--- src/rtl/fetch_pkg.sv ---
// ---------------------------------------------------------------------------
// fetch_pkg
// Shared types and constants for the IF-stage fetch controller.
//   fetch_state_e : sequencer states (IDLE, RUN, DRAIN, HALT)
//   PC_STEP       : byte increment between sequential instructions
//   NOP           : instruction value presented when nothing is valid
//   word_index()  : byte PC -> instruction memory word index
// ---------------------------------------------------------------------------
package fetch_pkg;

  typedef enum logic [1:0] {
    IDLE  = 2'd0,
    RUN   = 2'd1,
    DRAIN = 2'd2,
    HALT  = 2'd3
  } fetch_state_e;

  localparam logic [31:0] PC_STEP = 32'd4;
  localparam logic [31:0] NOP     = 32'h0000_0000;

  function automatic logic [31:0] word_index(input logic [31:0] pc);
    return {2'b00, pc[31:2]};
  endfunction

endpackage

--- src/rtl/fetch_ctrl_if.sv ---
// ---------------------------------------------------------------------------
// fetch_ctrl_if
// Bundle of every non-clock signal of the fetch controller.
//   slave  : seen from fetch_ctrl (takes control, redirect and memory data,
//            drives the memory address, the IF/ID outputs and status)
//   master : seen from the surrounding pipeline / instruction memory
// Signals:
//   start, halt_req      sequencer control pulses
//   id_stall             ID cannot take this cycle's instruction
//   redirect_vld/_pc     taken branch/jump and its byte target
//   imem_addr/imem_data  word index out, read data back one cycle later
//   if_valid/instr/pc    instruction handed to IF/ID
//   running              sequencer in RUN or DRAIN
//   fetch_count          accepted-instruction counter
//   addr_err, align_err  sticky error flags
// ---------------------------------------------------------------------------
interface fetch_ctrl_if;

  logic        start;
  logic        halt_req;
  logic        id_stall;
  logic        redirect_vld;
  logic [31:0] redirect_pc;
  logic [31:0] imem_addr;
  logic [31:0] imem_data;
  logic        if_valid;
  logic [31:0] if_instr;
  logic [31:0] if_pc;
  logic        running;
  logic [31:0] fetch_count;
  logic        addr_err;
  logic        align_err;

  modport slave (
    input  start, halt_req, id_stall, redirect_vld, redirect_pc, imem_data,
    output imem_addr, if_valid, if_instr, if_pc, running, fetch_count,
           addr_err, align_err
  );

  modport master (
    output start, halt_req, id_stall, redirect_vld, redirect_pc, imem_data,
    input  imem_addr, if_valid, if_instr, if_pc, running, fetch_count,
           addr_err, align_err
  );

endinterface

--- src/rtl/fetch_hold_buf.sv ---
// ---------------------------------------------------------------------------
// fetch_hold_buf
// One-entry holding register for an instruction that ID could not accept.
// Ports:
//   clk, rst          clock, asynchronous active-high reset
//   load              capture d_instr/d_pc and mark the entry valid
//   clr               drop the entry (wins over load)
//   d_instr, d_pc     instruction and byte PC to capture
//   vld, instr, pc    held entry
// ---------------------------------------------------------------------------
module fetch_hold_buf
  import fetch_pkg::*;
#(
  parameter logic [31:0] RESET_PC = 32'h0000_0000
) (
  input  logic        clk,
  input  logic        rst,
  input  logic        load,
  input  logic        clr,
  input  logic [31:0] d_instr,
  input  logic [31:0] d_pc,
  output logic        vld,
  output logic [31:0] instr,
  output logic [31:0] pc
);

  logic        vld_reg;
  logic [31:0] instr_reg;
  logic [31:0] pc_reg;

  always_ff @(posedge clk or posedge rst) begin
    if (rst) begin
      vld_reg   <= 1'b0;
      instr_reg <= NOP;
      pc_reg    <= RESET_PC;
    end else if (clr) begin
      vld_reg   <= 1'b0;
    end else if (load) begin
      vld_reg   <= 1'b1;
      instr_reg <= d_instr;
      pc_reg    <= d_pc;
    end
  end

  assign vld   = vld_reg;
  assign instr = instr_reg;
  assign pc    = pc_reg;

endmodule

--- src/rtl/fetch_ctrl.sv ---
// ---------------------------------------------------------------------------
// fetch_ctrl
// Program-counter sequencer for the IF stage. Issues word addresses to a
// synchronous instruction memory (one cycle read latency) and hands
// instruction + byte PC to the IF/ID register, with a one-entry hold buffer
// for ID stalls, branch/jump redirect with squash, a start/halt sequencer and
// sticky error flags.
// Parameters:
//   RESET_PC    byte PC loaded on reset
//   IMEM_DEPTH  memory depth in words; issuing a word index >= depth flags
//               addr_err (the fetch still proceeds)
// Ports:
//   clk, rst    clock, asynchronous active-high reset
//   bus         fetch_ctrl_if.slave (control, redirect, memory, IF/ID, status)
// ---------------------------------------------------------------------------
module fetch_ctrl
  import fetch_pkg::*;
#(
  parameter logic [31:0] RESET_PC   = 32'h0000_0000,
  parameter int unsigned IMEM_DEPTH = 256
) (
  input logic         clk,
  input logic         rst,
  fetch_ctrl_if.slave bus
);

  fetch_state_e state_reg, state_next;

  logic [31:0] pc_reg, pc_next;
  logic        fetch_vld_reg;   // a memory word for fetch_pc_reg arrives this cycle
  logic [31:0] fetch_pc_reg;
  logic [31:0] fetch_count_reg;
  logic        addr_err_reg;
  logic        align_err_reg;

  logic        hold_vld;
  logic [31:0] hold_instr;
  logic [31:0] hold_pc;
  logic        hold_load;
  logic        hold_clr;
  logic        hold_keep;

  logic        issue;
  logic        advance;
  logic        any_vld;
  logic [31:0] word_idx;

  assign word_idx = word_index(pc_reg);
  assign issue    = (state_reg == RUN) && !bus.redirect_vld;

  // The word on imem_data is parked when ID stalls and nothing is held yet.
  assign hold_load = fetch_vld_reg && !hold_vld && bus.id_stall && !bus.redirect_vld;
  // Redirect squashes the held word; otherwise it leaves once ID accepts it.
  assign hold_clr  = bus.redirect_vld || (hold_vld && !bus.id_stall);
  assign hold_keep = hold_vld && bus.id_stall;

  // The word issued now is thrown away next cycle whenever the hold buffer
  // will be the one presenting; in that case pc_reg must stay put so the same
  // address is issued again. In every other case the issued word will be
  // shown, so the PC moves on. This also steps the PC in the cycle the hold
  // entry is released, which keeps the in-flight word and pc_reg one apart.
  assign advance = issue && !hold_load && !hold_keep;

  fetch_hold_buf #(
    .RESET_PC (RESET_PC)
  ) u_hold (
    .clk     (clk),
    .rst     (rst),
    .load    (hold_load),
    .clr     (hold_clr),
    .d_instr (bus.imem_data),
    .d_pc    (fetch_pc_reg),
    .vld     (hold_vld),
    .instr   (hold_instr),
    .pc      (hold_pc)
  );

  // ---------------- sequencer ----------------
  always_ff @(posedge clk or posedge rst) begin
    if (rst) begin
      state_reg <= IDLE;
    end else begin
      state_reg <= state_next;
    end
  end

  always_comb begin
    state_next = state_reg;
    // A redirect freezes the sequencer for that cycle.
    if (!bus.redirect_vld) begin
      case (state_reg)
        IDLE:    if (bus.start) state_next = RUN;
        RUN:     if (bus.halt_req) state_next = DRAIN;  // halt beats start
        DRAIN:   if (!hold_vld && !fetch_vld_reg) state_next = HALT;
        HALT:    if (bus.start) state_next = RUN;
        default: state_next = IDLE;
      endcase
    end
  end

  // ---------------- program counter ----------------
  always_comb begin
    pc_next = pc_reg;
    if (bus.redirect_vld) begin
      pc_next = {bus.redirect_pc[31:2], 2'b00};
    end else if (advance) begin
      pc_next = pc_reg + PC_STEP;
    end
  end

  always_ff @(posedge clk or posedge rst) begin
    if (rst) begin
      pc_reg        <= RESET_PC;
      fetch_vld_reg <= 1'b0;
      fetch_pc_reg  <= RESET_PC;
    end else begin
      pc_reg        <= pc_next;
      fetch_vld_reg <= issue;
      fetch_pc_reg  <= pc_reg;
    end
  end

  // ---------------- counters and sticky flags ----------------
  always_ff @(posedge clk or posedge rst) begin
    if (rst) begin
      fetch_count_reg <= 32'd0;
      addr_err_reg    <= 1'b0;
      align_err_reg   <= 1'b0;
    end else begin
      if (bus.if_valid && !bus.id_stall) begin
        fetch_count_reg <= fetch_count_reg + 32'd1;
      end
      if (issue && (word_idx >= IMEM_DEPTH)) begin
        addr_err_reg <= 1'b1;
      end
      if (bus.redirect_vld && (bus.redirect_pc[1:0] != 2'b00)) begin
        align_err_reg <= 1'b1;
      end
    end
  end

  // ---------------- outputs ----------------
  assign any_vld = hold_vld || fetch_vld_reg;

  assign bus.imem_addr   = word_idx;
  assign bus.if_valid    = any_vld && !bus.redirect_vld;
  // Instruction reads as NOP when nothing is in flight so that idle and reset
  // do not leak stale memory data onto IF/ID.
  assign bus.if_instr    = !any_vld ? NOP : (hold_vld ? hold_instr : bus.imem_data);
  assign bus.if_pc       = hold_vld ? hold_pc : fetch_pc_reg;
  assign bus.running     = (state_reg == RUN) || (state_reg == DRAIN);
  assign bus.fetch_count = fetch_count_reg;
  assign bus.addr_err    = addr_err_reg;
  assign bus.align_err   = align_err_reg;

endmodule

--- src/flat_wrapper.sv ---
// flat-port wrapper written by rule: the top's interface ports become plain ports
module fetch_ctrl_flat import fetch_pkg::*;
#(
  parameter logic [31:0] RESET_PC   = 32'h0000_0000,
  parameter int unsigned IMEM_DEPTH = 256
)
  (clk, rst, bus_start, bus_halt_req, bus_id_stall, bus_redirect_vld, bus_redirect_pc, bus_imem_data, bus_imem_addr, bus_if_valid, bus_if_instr, bus_if_pc, bus_running, bus_fetch_count, bus_addr_err, bus_align_err);
  fetch_ctrl_if bus_i ();
  input logic clk;
  input logic rst;
  input wire logic [$bits(bus_i.start)-1:0] bus_start;
  input wire logic [$bits(bus_i.halt_req)-1:0] bus_halt_req;
  input wire logic [$bits(bus_i.id_stall)-1:0] bus_id_stall;
  input wire logic [$bits(bus_i.redirect_vld)-1:0] bus_redirect_vld;
  input wire logic [$bits(bus_i.redirect_pc)-1:0] bus_redirect_pc;
  input wire logic [$bits(bus_i.imem_data)-1:0] bus_imem_data;
  output wire logic [$bits(bus_i.imem_addr)-1:0] bus_imem_addr;
  output wire logic [$bits(bus_i.if_valid)-1:0] bus_if_valid;
  output wire logic [$bits(bus_i.if_instr)-1:0] bus_if_instr;
  output wire logic [$bits(bus_i.if_pc)-1:0] bus_if_pc;
  output wire logic [$bits(bus_i.running)-1:0] bus_running;
  output wire logic [$bits(bus_i.fetch_count)-1:0] bus_fetch_count;
  output wire logic [$bits(bus_i.addr_err)-1:0] bus_addr_err;
  output wire logic [$bits(bus_i.align_err)-1:0] bus_align_err;
  assign bus_i.start = bus_start;
  assign bus_i.halt_req = bus_halt_req;
  assign bus_i.id_stall = bus_id_stall;
  assign bus_i.redirect_vld = bus_redirect_vld;
  assign bus_i.redirect_pc = bus_redirect_pc;
  assign bus_i.imem_data = bus_imem_data;
  assign bus_imem_addr = bus_i.imem_addr;
  assign bus_if_valid = bus_i.if_valid;
  assign bus_if_instr = bus_i.if_instr;
  assign bus_if_pc = bus_i.if_pc;
  assign bus_running = bus_i.running;
  assign bus_fetch_count = bus_i.fetch_count;
  assign bus_addr_err = bus_i.addr_err;
  assign bus_align_err = bus_i.align_err;
  fetch_ctrl #(.RESET_PC(RESET_PC), .IMEM_DEPTH(IMEM_DEPTH)) u_core (.clk(clk), .rst(rst), .bus(bus_i));
endmodule
--- config.mk ---
export PLATFORM = asap7
export DESIGN_NAME = fetch_ctrl_flat
export DESIGN_NICKNAME = d
export VERILOG_FILES = /design/src/rtl/fetch_pkg.sv /design/src/rtl/fetch_ctrl_if.sv /design/src/rtl/fetch_hold_buf.sv /design/src/rtl/fetch_ctrl.sv /design/src/flat_wrapper.sv
export SDC_FILE = /design/constraint.sdc
export NUM_CORES = 1
export LEC_CHECK = 0
export BUFFER_PORTS_ARGS = -buffer_cell BUFx2_ASAP7_75t_R
export CAP_MARGIN = 15
export CORE_ASPECT_RATIO = 1.1
export CORE_MARGIN = 1
export CORE_UTILIZATION = 38
export CORNER = TC
export DETAILED_ROUTE_END_ITERATION = 6
export HOLD_SLACK_MARGIN = 12.0
export PLACE_DENSITY = 0.65
export RECOVER_POWER = 25
export SYNTH_ARGS = -nofsm -noshare
export SYNTH_HDL_FRONTEND = slang
export SYNTH_SLANG_ARGS = --single-unit
--- constraint.sdc ---
# times in ps, capacitances in fF
create_clock -name clk -period 875 [get_ports clk]
set_input_delay 43.75 -clock clk [delete_from_list [all_inputs] [get_ports clk]]
set_output_delay 43.75 -clock clk [all_outputs]
set_load 10 [all_outputs]
Word-level counts from Yosys, hierarchy flattened

Index checks and enable logic that the tools add are counted.

$add $sub $neg: 2
Multiply operators: 0
Shift-type cells: 0
Equal/unequal tests: 6
Bitwise operators: 2
Reduce and logical (&&, ||, !) cells: 29
Div/mod/pow operators: 0
Multiplexer cells: 11
Magnitude comparators: 1

Operators by type and width:

| cell                  | number |
|---|---|
| $mux 32               | 5 |
| $add 32x1->32 const B | 1 |
| $add 32x3->32 const B | 1 |
| $ge 30x9->1 const B   | 1 |
| $logic_and 1x1->1     | 13 |
| $logic_not 1->1       | 6 |
| $mux 2                | 3 |
| $pmux 2 s3            | 1 |
| $reduce_bool 2->1     | 3 |
| $eq 2x2->1 const B    | 2 |
| $ne 2x1->1 const B    | 2 |
| $reduce_and 4->1      | 1 |
| $logic_or 1x1->1      | 3 |
| $eq 2x1->1 const B    | 1 |
| $logic_not 2->1       | 1 |
| $mux 1                | 2 |
| $ne 2x2->1 const B    | 1 |
| $not 1->1             | 2 |
| $reduce_and 2->1      | 1 |
| $reduce_or 2->1       | 1 |

Memories: 0
Logic and storage cells: 61
Output and inout bits: 132
Latch bits: 0
Register bits after elaboration: 166
Input port bits: 70
ROM bits: 0
RAM bits: 0

Depth between registers and ports, before layout

Gate-level depths: netlist of run 1.

Depth in word-level cells: 9
Mapped depth: 8
Gate-level depth less buffers: 5

Hierarchy

A second synthesis of run 1 with hierarchy kept.

Cells, all modules: 834
Area, all modules: 120.547 sq um

By module, submodules not included:

| module         | cells an instance | area an instance (sq um) | sequential area each (sq um) | instances |
|---|---|---|---|---|
| fetch_ctrl     | 551               | 78.032                   | 36.771                       | 1 |
| fetch_hold_buf | 283               | 42.515                   | 24.640                       | 1 |

Worst setup path before layout of run 1

OpenSTA, ideal clock, no wires.

Kind: reg-to-reg
From: register u_core.pc_reg[3]
To: register u_core.pc_reg[30]
Data arrival time: 296.5 ps
Slack: 550.3 ps
Period minus slack after synthesis: 324.7 ps
Data required time: 846.8 ps
Buffers on the path: 1
Library setup time: 28.2 ps
Stages on the path, launching flop included: 7
Path through: DFFASRHQNx1 > OR3x2 > OR5x1 > BUFx6f > OR3x1 > OR4x1 > AOI221x1

Word-level cells in the longest chain between the ends: 3

RTL lines:

| element                | line              | source |
|---|---|---|
| start, declared        | fetch_ctrl.sv:29  | `logic [31:0] pc_reg, pc_next;` |
| start signal, assigned | fetch_ctrl.sv:117 | `pc_reg <= pc_next;` |
| $add 32x3->32          | fetch_ctrl.sv:107 | `pc_next = pc_reg + PC_STEP;` |
| $mux 32                | fetch_ctrl.sv:106 | `end else if (advance) begin` |
| $mux 32                | fetch_ctrl.sv:104 | `if (bus.redirect_vld) begin` |

No other way between the ends. The select of a mux whose other input is x is not followed.
A chain may end at the register's enable or synchronous reset.

Worst setup path after layout of run 1

From: register u_core.u_hold.vld_reg (netlist: u_core.u_hold.vld)
To: output port bus_if_instr[27]

Word-level cells in the longest chain between the ends: 2
Elaborated cells on any way between the ends: 3
Those cells by class: 2 x mux; 1 x reduce/logical

RTL lines:

| element                                     | line                                 | source |
|---|---|---|
| start, declared                             | fetch_hold_buf.sv:27                 | `logic vld_reg;` |
| start signal, assigned                      | fetch_hold_buf.sv:33                 | `vld_reg <= 1'b0;` |
| start signal, assigned                      | fetch_hold_buf.sv:37                 | `vld_reg <= 1'b0;` |
| start signal, assigned                      | fetch_hold_buf.sv:39                 | `vld_reg <= 1'b1;` |
| $mux 32 or $logic_or 1x1->1 (tied branches) | fetch_ctrl.sv:149, fetch_ctrl.sv:143 |  |
| $mux 32 (*)                                 | fetch_ctrl.sv:149                    | `assign bus.if_instr = !any_vld ? NOP : (hold_vld ? hold_instr : bus.imem_data);` |
| end, declared                               | flat_wrapper.sv:19                   | `output wire logic [$bits(bus_i.if_instr)-1:0] bus_if_instr;` |

Mark *: on every way between the ends. The rest lies on a longest branch, timed or not.

==> results of run 1 <==
[final cells by class]
cell class,instances,area (um^2),area share (%)
tap,136,3.966,2.533
tie,164,7.173,4.581
clock buffer,21,4.097,2.616
timing repair buffer,347,25.35,16.19
sequential,160,60.65,38.73
inverter,107,4.695,2.998
multi-input combinational,455,49.06,31.33
clock inverter,11,1.589,1.015
[worst reg2reg max path, stage delays in order, from the launching register on]
cell         delay [ps]
DFFASRHQNx1         161
AND2x2               92
AND3x1               36
BUFx3                87
OA21x2               72
[power by group]
group          internal [mW]  total, mW  switching, mW
Combinational          0.140      0.378          0.238
Clock                  0.104      0.196         0.0922
Sequential             0.287      0.330         0.0432
Total                  0.531      0.904          0.373
[per-layer routing]
metal	up-vias	global-route usage, %	wire, um
M6	0	0	0
M5	0	2.545	101
M4	126	2.824	212
M1	3325	-	-
M7	-	0	0
M2	4808	18.31	973
M3	467	17.70	1320
[stage by stage]
stage,instances,setup slack (ps),hold slack (ps)
finish,1401,375.0,16.45
floorplan,931,396.3,46.09
global route,1401,355.7,12.49
global placement,1224,416.8,55.04
CTS,1399,372.3,12.01
detailed placement,1224,417.8,55.72
[cell usage after synthesis]
cell / instances / area, um^2
AND2x2: 74 / 6.474
AND3x1: 4 / 0.3499
AND4x1: 5 / 0.5103
AND5x1: 1 / 0.1166
AO211x2: 2 / 0.4666
AO21x1: 13 / 1.137
AO22x1: 32 / 4.199
AOI21x1: 66 / 7.698
AOI221x1: 1 / 0.2041
AOI22x1: 1 / 0.1458
BUFx2: 41 / 2.989
BUFx3: 1 / 0.08748
BUFx6f: 3 / 0.4374
DFFASRHQNx1: 160 / 60.65
INVx1: 107 / 4.680
NAND2x1: 7 / 0.6124
NOR2x1: 5 / 0.4374
NOR3x1: 1 / 0.1604
OA211x2: 4 / 0.4666
OA21x2: 58 / 5.919
OAI21x1: 14 / 1.633
OAI22x1: 1 / 0.1458
OR2x2: 58 / 5.074
OR3x1: 27 / 2.362
OR3x2: 1 / 0.1021
OR4x1: 27 / 2.756
OR5x1: 11 / 1.283
TIEHIx1: 1 / 0.04374
TIELOx1: 1 / 0.04374
XNOR2x1: 5 / 0.8748
XNOR2x2: 36 / 5.774
XOR2x2: 1 / 0.1604
[final timing paths]
path	from	slack [ps]	cells after the start	endpoint
setup / recovery	u_core.u_hold.vld	375	4	bus_if_instr[27]
hold / removal	bus_imem_data[31]	16	4	u_core.u_hold.instr[31]
setup reg to reg	u_core.u_hold.vld	407	4	u_core.u_hold.instr[6]
hold reg to reg	u_core.fetch_pc_reg[2]	50	1	u_core.u_hold.pc[2]
max in group asynchronous	rst	506	7	u_core.fetch_pc_reg[5]
min in group asynchronous	rst	46	6	u_core.u_hold.instr[22]
[logic make-up (layout without fill, tap and decap cells)]
logic type             after synthesis  in the layout
buffers and inverters              152            486
XOR/XNOR                            42             42
other                                2            164
AND/OR/NAND/NOR                    221            221
AO/OA/AOI/OAI                      192            192
flip-flops                         160            160
==> flow_metrics.tcl, run 1 <==
set metrics [dict create \
    status "finished, violations left" \
    violations "capacitance limit, slew limit" \
    via_per_inst 6.228 \
    maxCapViolCount 1 \
    peakVddDrop_mv 1.737 \
    wl_um 2606 \
    rows 68 \
    diodes 0 \
    critPathLaunchType "flop" \
    clk_latency_ps 87 \
    core-area_um2 307.3 \
    p_per_area_nw_per_um2 5776 \
    synth-seq-cells 160 \
    power_mw 0.9044 \
    synth_comb_area_leader "compound AO/OA/AOI/OAI gates" \
    crit_buf_inv 3 \
    clock.fmax_ghz 2.000 \
    final_util_pct 50.95 \
    clock_path_buffers 2 \
    worstPathMaxFanout 62 \
    nets 1322 \
    areaGrowthSynthToFinish_pct 32.71 \
    pin_count 202 \
    place_area_um2 140.4 \
    final_layout_size_suffix_gt1_share_pct 48.54 \
    die_w_um 18.80 \
    cp_slowest_cell "DFFASRHQNx1" \
    ctsHoldBuffers 143 \
    worstMarginPinSlew_ps 617.8 \
    avgRoutedWirePerCell_um 1.860 \
    worstPathCellList "INVx2 > BUFx3 > AO22x1 > BUFx2" \
    track_usage_pct 8.463 \
    grt_pass1_wl_um 4136 \
    cp.required_ps 831 \
    ctsHtreeMaxLevel 4 \
    cts_tree "done" \
    fin_crit_sh_pct 57.15 \
    synth_area_per_cell_um2 0.1534 \
    gp_congestion 0.5303 \
    yosys.cell_types.count 32 \
    cts_buffers 17 \
    final_common_cell "BUFx2" \
    synth_area_um2 118.0 \
    grt-ovfl-total 0 \
    crit_family "buffers and inverters" \
    p_leak_nw 108.3 \
    synth_warnings 1 \
    hold_path.class "input pin to flop" \
    clkSinkCount 160 \
    grt_pass1_vias 8425 \
    cts_resized 0 \
    synth_compound_gate_area_share_pct 18.66 \
    post-route-cell-area_um2 156.6 \
    fin_crit_ps 500.0 \
    skew_ps 6.229 \
    layout_common_cells "343 x BUFx2, 160 x DFFASRHQNx1, 160 x TIEHIx1" \
    drtIter0Drc 290 \
    setup_tns_ps 0 \
    rsz0062_at_grt "false" \
    yosys.area_share.simple_pct 17.15 \
    num-fill-cells 1589 \
    synth_cells 769 \
    path_class "flop to output pin" \
    drt_pre_antenna_iters 4 \
    max_slew_margin_pct -93.07 \
    hold_viol_final 0 \
    slowest_delay_ps 149 \
    grt_max_degree 126 \
    drtAntennaViolNets 0 \
    clkTransAtPathRegs_ps 17 \
    place.port_buffers 197 \
    dr_total_vias 8726 \
    finalMaxSlewViolations 126 \
    synthAdderAreaFrac_pct 0 \
    finalSetupViolations 0 \
    start_util_pct 38.39 \
    cts_setup_buffers 0 \
    dp_hpwl_um 1809 \
    yosysSeqAreaShare_pct 51.40 \
    endpoint_kind "output pin" \
    die_y_um 20.48 \
    die-area_um2 385.1 \
    synth_xor_area_share_pct 5.770 \
    root_buffer "BUFx4" \
    drc 0 \
    arrival_ps 456 \
]
Power figures use the tool's default switching activity.
==> run 2, diff against run 1 <==
- PLACE_DENSITY: 0.65 -> 0.67
- clock period: 875 -> 450 ps (I/O delays scaled with it)
==> run 2 against run 1 <==
- count of clock-buffer cells in the layout up 3
- global-route usage rose by 0.39 points
- combinational power increased by 100%
- power is 97% higher
- hold slack improved by 3.6 ps
- sequential share of layout area down 1.4 points
- flip-flop and latch count did not move
- the run still ends with capacitance limit, slew limit unresolved
==> flow_metrics.tcl, run 2 (synthesized netlist as in run 1, its figures left out) <==
set metrics [dict create \
    drtIter0Drc 177 \
    final_common_cell "BUFx2" \
    p_sw_share_pct 40.63 \
    power_mw 1.779 \
    arrival_ps 372 \
    path_class "flop to output pin" \
    areaGrowthSynthToFinish_pct 37.72 \
    dp_slack_ps 95.84 \
    p_leak_nw 117.0 \
    dr_total_vias 9108 \
    avgRoutedWirePerCell_um 1.842 \
    grt_pass1_vias 8786 \
    finalMaxSlewViolations 68 \
    p_per_area_nw_per_um2 10950 \
    crit_buf_inv 3 \
    cts_tree "done" \
    fin_crit_sh_pct 87.68 \
    endpoint_kind "output pin" \
    setup_tns_ps 0 \
    cp_slowest_cell "BUFx3" \
    root_buffer "BUFx4" \
    gp_congestion 0.5565 \
    ctsHtreeMaxLevel 4 \
    p_sw_mw 0.7229 \
    worstMarginPinSlew_ps 633.4 \
    finalSetupViolations 0 \
    die_w_um 18.80 \
    clkPwrFrac_pct 21.5 \
    drt_pre_antenna_iters 4 \
    drtAntennaViolNets 0 \
    place_inst 1228 \
    drc 0 \
    clkSinkCount 160 \
    clk_latency_ps 85 \
    skew_ps 5.660 \
    violations "capacitance limit, slew limit" \
    via_per_inst 6.162 \
    dp_hpwl_um 1855 \
    num-fill-cells 1552 \
    die_y_um 20.48 \
    comb_power_share_pct 42.7 \
    rows 68 \
    layout_common_cells "417 x BUFx2, 160 x DFFASRHQNx1, 160 x TIEHIx1" \
    cp.required_ps 428 \
    worstPathCellList "INVx2 > BUFx3 > AO22x1 > BUFx2" \
    core-area_um2 307.3 \
    crit_family "buffers and inverters" \
    fin_ws_ps 55.45 \
    slowest_delay_ps 85 \
    rsz0062_at_grt "false" \
    p_int_mw 1.056 \
    track_usage_pct 8.857 \
    worstPathMaxFanout 62 \
    clkTransAtPathRegs_ps 16 \
    instances_no_fill 1478 \
    cts_resized 0 \
    grt_max_degree 68 \
    cts_buffers 17 \
    die-area_um2 385.1 \
    hold_viol_final 0 \
    r2r_slack_ps 81 \
    clock_path_buffers 2 \
    pwr-share-seq_pct 35.8 \
    clock.fmax_ghz 2.535 \
    peakVddDrop_mv 2.713 \
    nets 1399 \
    hold_path.class "input pin to flop" \
    critPathLaunchType "flop" \
    status "finished, violations left" \
    diodes 0 \
    max_slew_margin_pct -97.93 \
    start_util_pct 38.39 \
    grt_pass1_wl_um 4354 \
    pin_count 202 \
    place.port_buffers 197 \
    maxCapViolCount 1 \
    final_layout_size_suffix_gt1_share_pct 51.49 \
    grt-ovfl-total 0 \
    fin_crit_ps 394.6 \
    wl_um 2722 \
]
-- run 2: cell count changes in the layout (fill, tap and decap cells not counted), sizes merged --
cell  delta
BUF     +80
INV      -3
-- run 2: worst paths after layout --
kind,from,end,depth (start not counted)
worst max register to register,u_core.pc_reg[3],u_core.pc_reg[30],6
worst min-delay path,bus_id_stall,u_core.u_hold.vld,5
worst min register to register,u_core.fetch_pc_reg[4],u_core.u_hold.pc[4],1
max in group asynchronous,rst,u_core.u_hold.instr[10],7
min in group asynchronous,rst,u_core.bus.fetch_count[11],6
worst max-delay path,u_core.u_hold.vld,bus_if_instr[27],4
-- run 2: repair_timing --
item                      in CTS  in global routing
hold buffers                 218                  0
setup buffers                  0                  0
hold endpoints to repair     154                  0
-- run 2: area by class of cell --
| class | count | area (um^2) | share of cell area, % |
|---|---|---|---|
| sequential | 160 | 60.65 | 37.32 |
| multi-input combinational | 455 | 49.06 | 30.19 |
| timing repair buffer | 424 | 31.27 | 19.24 |
| tie | 164 | 7.173 | 4.414 |
| inverter | 107 | 4.695 | 2.889 |
| clock buffer | 24 | 4.476 | 2.754 |
| tap | 136 | 3.966 | 2.440 |
| clock inverter | 8 | 1.210 | 0.7447 |
-- run 2: power groups by stage --
stage,clock [mW],combinational (mW),sequential [mW]
after detailed placement,0,0.721,0.646
after floorplan,0,0.613,0.638
after global routing,0.401,0.789,0.644
after CTS,0.388,0.762,0.637
final,0.382,0.760,0.637
after global placement,0,0.718,0.644
-- run 2: routing by layer --
layer,wire (um),track usage [%],vias to the layer above
M3,1408,19.11,544
M6,0,0,0
M1,-,-,3479
M7,0,0,-
M5,102,2.492,0
M2,949,18.83,4964
M4,262,2.741,121
-- run 2: through the flow --
stage	utilization, %	cell area [um^2]	hold slack [ps]
global route	52.87	162.5	14.70
CTS	52.89	162.6	15.04
detailed placement	45.87	141.0	48.46
global placement	45.87	141.0	48.42
floorplan	-	125.1	24.84
finish	52.87	162.5	20.04
-- run 2: worst register-to-register path, stage delays in order (launching register included) --
cell	delay (ps)
DFFASRHQNx1	73
OR3x2	52
OR5x1	94
OR3x1	52
OR4x1	41
AOI221x1	16
BUFx2	22
